[src/rtl/net_bus_rx7_if.sv]
// Seven NetBus receive links plus the merged output link of net_bus_rx7.
// The slave modport is the merger; the master modport is its environment.
interface net_bus_rx7_if #(
  parameter int DATA_WIDTH = 4
);
  localparam int W = DATA_WIDTH*9+14;

  logic [6:0][W-1:0] rdata;
  logic [6:0]        rvalid;
  logic [6:0]        rready;
  logic [W-1:0]      data;
  logic              valid;
  logic              ready;
  logic [2:0]        owner;

  modport slave (
    input  rdata, rvalid, ready,
    output rready, data, valid, owner
  );

  modport master (
    output rdata, rvalid, ready,
    input  rready, data, valid, owner
  );
endinterface

[src/rtl/net_bus_rx7.sv]
// Seven-to-one NetBus merger: packet-locked round-robin arbitration feeding a
// single registered output stage that carries the source port with each word.
module net_bus_rx7 #(
  parameter int DATA_WIDTH = 4,
  parameter int LAST_BIT   = DATA_WIDTH*9+13
) (
  input logic          clk,
  input logic          rst,
  net_bus_rx7_if.slave bus
);
  localparam int W = DATA_WIDTH*9+14;

  typedef enum logic {IDLE, LOCK} state_t;

  state_t       state, state_next;
  logic [2:0]   g, g_next;
  logic [2:0]   ptr, ptr_next;
  logic [W-1:0] data_q;
  logic         valid_q;
  logic [2:0]   owner_q;
  logic [6:0]   rready;
  logic         accept;
  logic [W-1:0] word;
  logic         last;

  // First requesting port at or after start, wrapping 6 -> 0.
  function automatic logic [2:0] rr_pick(input logic [6:0] req, input logic [2:0] start);
    logic [2:0] pick;
    logic [3:0] idx;
    logic       found;
    pick  = start;
    found = 1'b0;
    for (int i = 0; i < 7; i++) begin
      idx = {1'b0, start} + 4'(i);
      if (idx >= 4'd7) idx = idx - 4'd7;
      if (!found && req[idx[2:0]]) begin
        pick  = idx[2:0];
        found = 1'b1;
      end
    end
    return pick;
  endfunction

  assign word = bus.rdata[g];
  assign last = word[LAST_BIT];

  always_comb begin
    state_next = state;
    g_next     = g;
    ptr_next   = ptr;
    rready     = '0;
    accept     = 1'b0;
    case (state)
      IDLE: begin
        if (|bus.rvalid) begin
          g_next     = rr_pick(bus.rvalid, ptr);
          state_next = LOCK;
        end
      end
      LOCK: begin
        // The granted port may push whenever the output stage can take a word.
        rready[g] = ~valid_q | bus.ready;
        accept    = bus.rvalid[g] & rready[g];
        if (accept && last) begin
          state_next = IDLE;
          ptr_next   = (g == 3'd6) ? 3'd0 : g + 3'd1;
        end
      end
      default: state_next = IDLE;
    endcase
  end

  always_ff @(posedge clk or posedge rst) begin
    if (rst) begin
      state <= IDLE;
      g     <= '0;
      ptr   <= '0;
    end else begin
      state <= state_next;
      g     <= g_next;
      ptr   <= ptr_next;
    end
  end

  // A stalled word holds; an accept refills even while the old word drains.
  always_ff @(posedge clk or posedge rst) begin
    if (rst) begin
      data_q  <= '0;
      valid_q <= 1'b0;
      owner_q <= '0;
    end else if (accept) begin
      data_q  <= word;
      valid_q <= 1'b1;
      owner_q <= g;
    end else if (bus.ready) begin
      valid_q <= 1'b0;
    end
  end

  assign bus.rready = rready;
  assign bus.data   = data_q;
  assign bus.valid  = valid_q;
  assign bus.owner  = owner_q;
endmodule

[src/flat_wrapper.sv]
// flat-port wrapper written by rule: the top's interface ports become plain ports
module net_bus_rx7_flat 
#(
  parameter int DATA_WIDTH = 4,
  parameter int LAST_BIT   = DATA_WIDTH*9+13
)
  (clk, rst, bus_rdata, bus_rvalid, bus_ready, bus_rready, bus_data, bus_valid, bus_owner);
  net_bus_rx7_if #(.DATA_WIDTH(DATA_WIDTH)) bus_i ();
  input logic clk;
  input logic rst;
  input wire logic [$bits(bus_i.rdata)-1:0] bus_rdata;
  input wire logic [$bits(bus_i.rvalid)-1:0] bus_rvalid;
  input wire logic [$bits(bus_i.ready)-1:0] bus_ready;
  output wire logic [$bits(bus_i.rready)-1:0] bus_rready;
  output wire logic [$bits(bus_i.data)-1:0] bus_data;
  output wire logic [$bits(bus_i.valid)-1:0] bus_valid;
  output wire logic [$bits(bus_i.owner)-1:0] bus_owner;
  assign bus_i.rdata = bus_rdata;
  assign bus_i.rvalid = bus_rvalid;
  assign bus_i.ready = bus_ready;
  assign bus_rready = bus_i.rready;
  assign bus_data = bus_i.data;
  assign bus_valid = bus_i.valid;
  assign bus_owner = bus_i.owner;
  net_bus_rx7 #(.DATA_WIDTH(DATA_WIDTH), .LAST_BIT(LAST_BIT)) u_core (.clk(clk), .rst(rst), .bus(bus_i));
endmodule
[config.mk]
export PLATFORM = ihp-sg13g2
export DESIGN_NAME = net_bus_rx7_flat
export DESIGN_NICKNAME = d
export VERILOG_FILES = /design/src/rtl/net_bus_rx7_if.sv /design/src/rtl/net_bus_rx7.sv /design/src/flat_wrapper.sv
export SDC_FILE = /design/constraint.sdc
export NUM_CORES = 1
export LEC_CHECK = 0
export ABC_AREA = 0
export BUFFER_PORTS_ARGS = -buffer_cell sg13g2_buf_2
export CORE_MARGIN = 20
export CORE_UTILIZATION = 42
export DETAILED_ROUTE_END_ITERATION = 10
export PLACE_DENSITY = 0.81
export SLEW_MARGIN = 20
export SYNTH_ARGS = -nofsm -noshare
export SYNTH_HDL_FRONTEND = slang
export SYNTH_SLANG_ARGS = --single-unit
[constraint.sdc]
create_clock -name clk -period 1.5 [get_ports clk]
set_input_delay 0.15 -clock clk [delete_from_list [all_inputs] [get_ports clk]]
set_output_delay 0.15 -clock clk [all_outputs]
set_load 0.05 [all_outputs]
==> metrics, run 1 <==
status complete, but fails checks; floorplan die area 0.0407 mm²; Post-Route Utilization 64.5%; number of global-route vias before repair 8044; Placement Cell Area 0.0155 mm²; number of antenna violations at the first check in global routing 0; path type of the worst min-delay path primary input to flop; Pre-Repair DR Iteration Count 4; MaxCap Viol Count 0; DRT Metal2 WL 22300 µm; startpoint kind of the worst setup timing path flop; peak ir drop on the vdd network 0.0212 V; pin count of the biggest net entering global routing 17; Max Transition Viols Final 0; number of flip-flops and latches in the synthesized netlist 61; total number of placement rows 42; setup TNS after final layout -0.193 ns; Ant. Diodes 0; highest metal layer with signal wires Metal5; x dimension of the die 202 µm; Place WS -0.126 ns; clock-pin transition on the worst setup and hold timing paths 0.03 ns; die height 202 µm; cells after synthesis 734; PortBufs 420; cell leakage power 695 nW; area growth from synthesis to layout 50.1%; violated checks fanout limit, setup timing; RSZ-0062 raised after global routing yes; flip-flop cell with the highest count after synthesis dfrbpq_1; category of the worst setup path capture point flop; Slew Limit Headroom 84.5%; critical path peak fanout 6; share of layout cells above drive strength 1 40.8%; wire length per cell 33.8 µm; H-tree level count 4; Total Nets Final 1651; final period demand of the worst path 1.58 ns; wire length of the first global-routing pass 62800 µm; fmax 634 MHz; count of endpoints failing hold in the final timing report 0; leading post-synthesis cells by cell area dfrbpq_1, mux2_1, mux4_1; Metal4 WL 2310 µm; core box area 0.0256 mm²; total vias in the final route 7944; share of the clock period used by the worst path 105%; GRT Resource Usage Total 13.9%; Clock Path Buffers 2; Initial Utilization 43.0%; pins over their fanout limit 1; number of hold buffers added after CTS 0; data arrival time at the worst-slack endpoint 1.72 ns; total nets after synthesis 1094; Vias per Instance 6.15; number of nets still failing antenna checks after routing 0; cts bufs inserted 17; Total Wirelength 43700 µm; buffer type at the clock tree root buf_8; sequential fraction of the synthesis area 27.2%; total congestion overflow 0; DRT iter0 DRCs 521; library cells used by synthesis 34; tap cell instance count 0; worst slew pin tran 0.389 ns; proportion of netlist area held by the largest area contributor 27.2%; cell area after layout 0.0165 mm²; data required time of the critical path 1.65 ns; Synth area leader dfrbpq_1; final count of negative-setup-slack endpoints 3; length of routed Metal3 wiring 19000 µm; start-to-end type of the worst setup path flop to flop; Remaining DRCs 0; count of synthesis-stage warnings from yosys 1; power density of the placed cells 956 mW/mm²; last weighted congestion value of the routability-driven placer 0.654; top-level I/O count 421; syn avg cell area 15.0 µm²; summed instance area of the synthesized netlist 0.0110 mm²; Setup WS post-layout -0.0774 ns; Post-DP HPWL 38000 µm; largest clock skew in the final design 0.00714 ns; CTS sink count 61; CTS tree done; clock insertion delay at the later pin of the skew report 0.29 ns
[layer usage]
metal,up-vias,track usage (%)
Metal3,292,21.3
Metal2,3716,34.7
Metal5,-,0.0590
Metal4,6,0.990
Metal1,3930,-
[final cells by class]
class | instances | area (µm²)
clock buffer | 17 | 749
clock inverter | 3 | 16.3
fill | 1366 | 9090
inverter | 12 | 67.1
multi-input combinational | 575 | 7110
sequential | 61 | 3000
timing repair buffer | 624 | 5580
[cell families after synthesis]
| group | share of synthesized area [%] |
|---|---|
| muxes | 24.6 |
| DFF | 27.2 |
| AOI/OAI and AO/OA | 23.3 |
| buffers and inverters | 8.79 |
| and+or+nand+nor | 15.8 |
| xor gates and xnor gates | 0.396 |
[cell usage in the layout, fill, tap and decap left out, types with 26 or more instances in the layout]
cell type	n
mux2_1	82
dfrbpq_1	57
buf_1	140
buf_2	469
mux4_1	32
a221oi_1	26
nand2_1	96
o21ai_1	97
a21oi_1	47
a22oi_1	65
[power by group]
group	internal (mW)	switching, mW	total (mW)
Sequential	3.41	0.346	3.75
Clock	1.60	0.631	2.23
Combinational	4.30	5.51	9.81
[final timing paths]
path	from	to	depth (start not counted)	slack, ns
max	u_core.ptr[2]	u_core.g[0]	12	-0.08
min	bus_rdata[166]	u_core.bus.data[16]	3	0.08
max reg2reg	u_core.ptr[2]	u_core.g[0]	12	-0.08
min reg2reg	u_core.bus.data[29]	u_core.bus.data[29]	2	0.28
max in group asynchronous	rst	u_core.state	4	0.82
min in group asynchronous	rst	u_core.bus.data[29]	2	0.28
[metrics by stage]
step                std cells  total power, mW  hold WS [ns]
finish                   1292             15.8        0.0783
global route             1292             16.7        0.0691
CTS                      1288             15.6        0.0597
detailed placement       1261             13.1         0.275
global placement         1261             12.9         0.270
floorplan                 734             10.4         0.292
[repair_timing]
action	4_1_cts	5_1_grt
endpoints found under the setup margin	59	49
setup buffers	7	4
pin swaps	14	12
gates resized for setup	29	29
[critical path, stage by stage (launching register included)]
cell and delay (ns):
dfrbpq_2 0.23, buf_8 0.10, buf_2 0.09, nand3b_1 0.08, nand3_1 0.09, a22oi_1 0.15
or2_1 0.16, buf_2 0.10, nand3_1 0.09, buf_1 0.09, nand2_1 0.04, nand3_1 0.09
a221oi_1 0.14
[sequential cells by signal (all words and copies together), names as in the netlist]
register	cells
u_core.ptr	3
u_core.bus.valid	1
u_core.bus.owner	3
u_core.state	1
u_core.bus.data	50
u_core.g	3
[cell usage after synthesis, types with 13 or more instances]
cell type	instances
dfrbpq_1	61
mux2_1	82
a21oi_1	50
buf_1	45
mux4_1	32
a221oi_1	26
nand3_1	16
nor2b_1	13
buf_2	23
o21ai_1	97
a22oi_1	65
nand2_1	96
nor2_1	29
No activity file was read; power rests on OpenSTA's default activity.
==> run 2: changes to the inputs <==
--- a/config.mk
+++ b/config.mk
@@ -11,6 +11,7 @@
 export CORE_UTILIZATION = 42
 export DETAILED_ROUTE_END_ITERATION = 10
 export PLACE_DENSITY = 0.81
+export SKIP_LAST_GASP = 1
 export SLEW_MARGIN = 20
 export SYNTH_ARGS = -nofsm -noshare
 export SYNTH_HDL_FRONTEND = slang
==> metrics, run 2 (synthesis gave the netlist of run 1 again) <==
status complete, but fails checks; violated checks fanout limit, setup timing; total number of placement rows 42 (unchanged); Placement Cell Area 0.0155 mm² (unchanged); share of the clock period used by the worst path 105% (-0.16 points); length of routed Metal3 wiring 19000 µm (+0.25%); Pre-Repair DR Iteration Count 4 (unchanged); start-to-end type of the worst setup path flop to flop; final period demand of the worst path 1.57 ns (-0.00238 ns); Total Nets Final 1653 (+0.12%); Setup WS post-layout -0.0750 ns (+0.00238 ns); MaxCap Viol Count 0 (unchanged); peak ir drop on the vdd network 0.0211 V (-0.30%); max incr delay on CP 0.23 ns (about the same); floorplan die area 0.0407 mm² (unchanged); Clock Path Buffers 2 (unchanged); total vias in the final route 8008 (+0.81%); Buf/Inv on CP 4 (unchanged); H-tree level count 4 (unchanged); number of global-route vias before repair 8044 (unchanged); wire length per cell 33.8 µm (-0.14%); path type of the worst min-delay path primary input to flop; area growth from synthesis to layout 50.2% (about the same); x dimension of the die 202 µm (unchanged); most used cells in the layout excluding fill and tap cells buf_2, buf_1, o21ai_1, nand2_1, mux2_1; data required time of the critical path 1.64 ns (about the same); data arrival time at the worst-slack endpoint 1.72 ns (about the same); cell leakage power 694 nW (-0.20%); RSZ-0062 raised after global routing yes; clock insertion delay at the later pin of the skew report 0.29 ns (about the same); most frequent standard cell in the layout excluding fill and tap cells buf_2; wire length of the first global-routing pass 62800 µm (unchanged); cell repeated most along the worst path nand3_1; power density of the placed cells 956 mW/mm² (about the same); Initial Utilization 43.0% (unchanged); last weighted congestion value of the routability-driven placer 0.654 (unchanged); category of the worst setup path capture point flop; number of nets still failing antenna checks after routing 0 (unchanged); Ant. Diodes 0 (unchanged); setup TNS after final layout -0.202 ns (-0.00962 ns); tap cell instance count 0 (unchanged); worst slew pin tran 0.384 ns (-0.00508 ns); total congestion overflow 0 (unchanged); core box area 0.0256 mm² (unchanged); slowest library cell on the worst path dfrbpq_2; number of hold buffers added after CTS 0 (unchanged); pins over their fanout limit 1 (unchanged); Post-DP HPWL 38000 µm (unchanged); flip-flop count of the largest register after layout 50 (unchanged); number of antenna violations at the first check in global routing 0 (unchanged); fmax 635 MHz (+0.15%); cts bufs inserted 17 (unchanged); Vias per Instance 6.19 (+0.65%); DRT Metal2 WL 22000 µm (-1.7%); startpoint kind of the worst setup timing path flop; cell area after layout 0.0165 mm² (about the same); Remaining DRCs 0 (unchanged); Max Transition Viols Final 0 (unchanged); worst slack on hold paths 0.0787 ns (+0.000404 ns); top-level I/O count 421 (unchanged); CTS sink count 61 (unchanged); die height 202 µm (unchanged); pin count of the biggest net entering global routing 17 (unchanged); CTS tree done; share of layout cells above drive strength 1 40.7% (-0.063 points); storage element area 0.00300 mm² (unchanged); clock-pin transition on the worst setup and hold timing paths 0.03 ns (about the same); number of fillers in the final layout 1368 (+0.15%); PortBufs 420 (unchanged); largest clock skew in the final design 0.00595 ns (-0.00119 ns); Slew Limit Headroom 84.7% (+0.20 points); GRT Resource Usage Total 13.9% (unchanged); cell family with most CP delay simple AND/OR/NAND/NOR gates; list of cells traversed by the critical path buf_8, buf_2, nand3b_1, nand3_1, a22oi_1, or2_1, buf_2, nand3_1, buf_1, nand2_1, nand3_1, a221oi_1; DRT iter0 DRCs 591 (+13%); Place WS -0.126 ns (unchanged); critical path peak fanout 6 (unchanged); final count of negative-setup-slack endpoints 3 (unchanged); buffer type at the clock tree root buf_8; count of endpoints failing hold in the final timing report 0 (unchanged); Metal4 WL 2660 µm (+15%); Total Wirelength 43700 µm (about the same); area of the multi-input gates 0.00711 mm² (unchanged)
[run 2: report_power, final]
group	internal (mW)	switching [mW]	total (mW)
Clock	1.60	0.631	2.23
Sequential	3.41	0.344	3.75
Combinational	4.31	5.51	9.82
Total	9.31	6.49	15.8
[run 2: per-layer routing]
layer	vias up	global-route usage (%)	share of wire (%)
Metal1	3934	-	-
Metal2	3748	34.7	50
Metal3	322	21.3	44
Metal4	4	0.990	6.1
Metal5	-	0.0590	0.11
[run 2: final timing paths]
path / from / to / slack (ns) / depth (start not counted)
min: bus_rdata[166] / u_core.bus.data[16] / 0.08 / 3
max in group asynchronous: rst / u_core.state / 0.82 / 4
min in group asynchronous: rst / u_core.bus.data[29] / 0.28 / 2
max reg2reg: u_core.ptr[2] / u_core.g[0] / -0.07 / 12
min reg2reg: u_core.bus.data[29] / u_core.bus.data[29] / 0.28 / 2
max: u_core.ptr[2] / u_core.g[0] / -0.07 / 12
[run 2: worst min-delay path, cell delays in order]
cell,delay (ns)
buf_2,0.06
a21oi_1,0.07
o21ai_1,0.06
[run 2: final cells by class]
class	count	share of cell area, %
clock buffer	17	4.53
inverter	12	0.406
multi-input combinational	575	43.0
sequential	61	18.1
timing repair buffer	626	33.8
clock inverter	3	0.0988
[run 2: stage by stage]
stage | util [%] | total power, mW | instances
after floorplan | - | 10.4 | 734
after global routing | 64.6 | 16.7 | 1294
after global placement | 60.4 | 12.9 | 1261
final | 64.6 | 15.8 | 1294
after detailed placement | 60.4 | 13.1 | 1261
after CTS | 64.0 | 15.6 | 1288
[run 2: what timing repair did]
action                                  in CTS  in global routing
endpoints found under the setup margin      59                 50
pin swaps                                   14                 13
setup buffers                                7                  6
gates resized for setup                     26                 32
==> run 3: changes to the inputs <==
--- a/config.mk
+++ b/config.mk
@@ -8,9 +8,9 @@
 export ABC_AREA = 0
 export BUFFER_PORTS_ARGS = -buffer_cell sg13g2_buf_2
 export CORE_MARGIN = 20
-export CORE_UTILIZATION = 42
+export CORE_UTILIZATION = 50
 export DETAILED_ROUTE_END_ITERATION = 10
-export PLACE_DENSITY = 0.81
+export PLACE_DENSITY = 0.9
 export SKIP_LAST_GASP = 1
 export SLEW_MARGIN = 20
 export SYNTH_ARGS = -nofsm -noshare
==> constraint.sdc (replaced) <==
create_clock -name clk -period 1.9 [get_ports clk]
set_input_delay 0.19 -clock clk [delete_from_list [all_inputs] [get_ports clk]]
set_output_delay 0.19 -clock clk [all_outputs]
set_load 0.05 [all_outputs]
==> metrics, run 3 (synthesis gave the netlist of run 1 again) <==
data arrival time at the worst-slack endpoint 1.91 ns (+0.19 ns); data required time of the critical path 2.05 ns (+0.41 ns); MaxCap Viol Count 0 (unchanged); most frequent standard cell in the layout excluding fill and tap cells buf_2; flip-flop count of the largest register after layout 50 (unchanged); Total Nets Final 1561 (-5.6%); DRT Metal2 WL 21700 µm (-1.1%); DRT iter0 DRCs 693 (+17%); PnR Total Power 11.8 mW (-25%); area of the multi-input gates 0.00705 mm² (-0.84%); clock-pin transition on the worst setup and hold timing paths 0.03 ns (about the same); GRT Resource Usage Total 15.7% (+1.9 points); length of routed Metal3 wiring 18400 µm (-3.2%); Remaining DRCs 0 (unchanged); total number of placement rows 38 (-9.5%); number of antenna violations at the first check in global routing 0 (unchanged); number of global-route vias before repair 7634 (-5.1%); wire length per cell 36.1 µm (+6.7%); die height 188 µm (-6.7%); cts bufs inserted 17 (unchanged); max incr delay on CP 0.27 ns (+0.04 ns); Place WS 0.208 ns (+0.335 ns); x dimension of the die 188 µm (-6.7%); category of the worst setup path capture point flop; critical path peak fanout 8 (+2); clock insertion delay at the later pin of the skew report 0.29 ns (about the same); storage element area 0.00299 mm² (-0.24%); start-to-end type of the worst setup path flop to flop; Clock Path Buffers 2 (unchanged); final count of negative-setup-slack endpoints 0 (-3); CTS tree done; tap cell instance count 0 (unchanged); Post-DP HPWL 36800 µm (-3.1%); total congestion overflow 0 (unchanged); path type of the worst min-delay path primary input to flop; CTS sink count 61 (unchanged); RSZ-0062 raised after global routing no; non-filler instance count after layout 1202 (-7.1%); status complete, but fails checks; number of fillers in the final layout 953 (-30%); startpoint kind of the worst setup timing path flop; Ant. Diodes 0 (unchanged); number of setup buffers added after CTS 0 (-7); peak ir drop on the vdd network 0.00932 V (-56%); count of endpoints failing hold in the final timing report 0 (unchanged); fmax 568 MHz (-10%); worst slack on hold paths 0.134 ns (+0.0555 ns); power density of the placed cells 758 mW/mm² (-21%); cell leakage power 490 nW (-29%); share of layout cells above drive strength 1 38.4% (-2.4 points); number of nets still failing antenna checks after routing 0 (unchanged); wire length of the first global-routing pass 61500 µm (-2.1%); H-tree level count 4 (unchanged); pin count of the biggest net entering global routing 17 (unchanged); most used cells in the layout excluding fill and tap cells buf_2, buf_1, o21ai_1, nand2_1, mux2_1; core box area 0.0212 mm² (-17%); list of cells traversed by the critical path buf_2, buf_2, nand2b_1, nand3_1, a22oi_1, or2_1, nand3_1, nor4_1, a221oi_1; Slew Limit Headroom 83.4% (-1.2 points); violated checks fanout limit; final period demand of the worst path 1.76 ns (+0.185 ns); last weighted congestion value of the routability-driven placer 0.693 (+5.9%); slowest library cell on the worst path dfrbpq_1; pins over their fanout limit 1 (unchanged); post-cts sizing count 0 (-100%); Max Transition Viols Final 0 (unchanged); Initial Utilization 51.8% (+8.8 points); share of the clock period used by the worst path 92.6% (-12 points); worst slew pin tran 0.415 ns (+0.0313 ns); buffer type at the clock tree root buf_8; cell count after placement 1182 (-6.3%); Buf/Inv on CP 2 (-2); total vias in the final route 7917 (-1.1%); largest clock skew in the final design 0.00447 ns (-0.00148 ns); Total Wirelength 43300 µm (-0.88%); Metal4 WL 3060 µm (+15%); PortBufs 420 (unchanged); top-level I/O count 421 (unchanged); number of hold buffers added after CTS 0 (unchanged); Post-Route Utilization 73.1% (+8.6 points); floorplan die area 0.0355 mm² (-13%); area growth from synthesis to layout 41.2%; Pre-Repair DR Iteration Count 5 (+1); Placement Cell Area 0.0148 mm² (-4.6%); cell area after layout 0.0155 mm² (-6.0%); cell family with most CP delay simple AND/OR/NAND/NOR gates; Setup WS post-layout 0.140 ns (+0.215 ns); Vias per Instance 6.59 (+6.4%); setup TNS after final layout 0 ns (+0.202 ns)
run 3: cell types whose count changed in the layout (fill, tap and decap cells not counted), moves of 3 or more:
cell	previous run	this run
buf_4	5	0
dfrbpq_2	4	0
buf_2	469	435
buf_8	11	1
nor2b_2	5	2
nor2_1	24	29
a21oi_1	47	50
buf_1	142	99
nor2_2	7	2
nor2b_1	10	13
dfrbpq_1	57	61
a21oi_2	4	1
run 3: worst register-to-register path: stages (launching register included):
cell	delay (ns)
dfrbpq_1	0.27
buf_2	0.17
buf_2	0.13
nand2b_1	0.08
nand3_1	0.08
a22oi_1	0.18
or2_1	0.18
nand3_1	0.19
nor4_1	0.23
a221oi_1	0.12
run 3: layout make-up:
class	instances	area share, %
clock buffers	17	4.82
flip-flops and latches	61	19.2
inverters	12	0.432
multi-input cells	575	45.4
repair buffers	534	30.0
clock inverters	3	0.105
run 3: final timing paths:
kind,start,to,slack [ns],depth (start not counted)
worst max-delay path,u_core.ptr[0],u_core.g[0],0.14,9
worst min-delay path,bus_rdata[166],u_core.bus.data[16],0.13,3
worst max register to register,u_core.ptr[0],u_core.g[0],0.14,9
worst min register to register,u_core.bus.data[6],u_core.bus.data[6],0.28,2
max in group asynchronous,rst,u_core.bus.data[49],1.16,4
min in group asynchronous,rst,u_core.bus.data[34],0.30,2
run 3: where the power goes:
group	internal (mW)	switching, mW
Clock	1.26	0.500
Combinational	2.88	4.19
Sequential	2.68	0.267
Total	6.82	4.96
run 3: routing by layer:
| metal | GRT usage [%] | up-vias | share of wire, % |
|---|---|---|---|
| Metal4 | 1.57 | 17 | 7.1 |
| Metal5 | 0.108 | - | 0.29 |
| Metal1 | - | 3745 | - |
| Metal2 | 39.7 | 3714 | 50 |
| Metal3 | 23.6 | 441 | 43 |
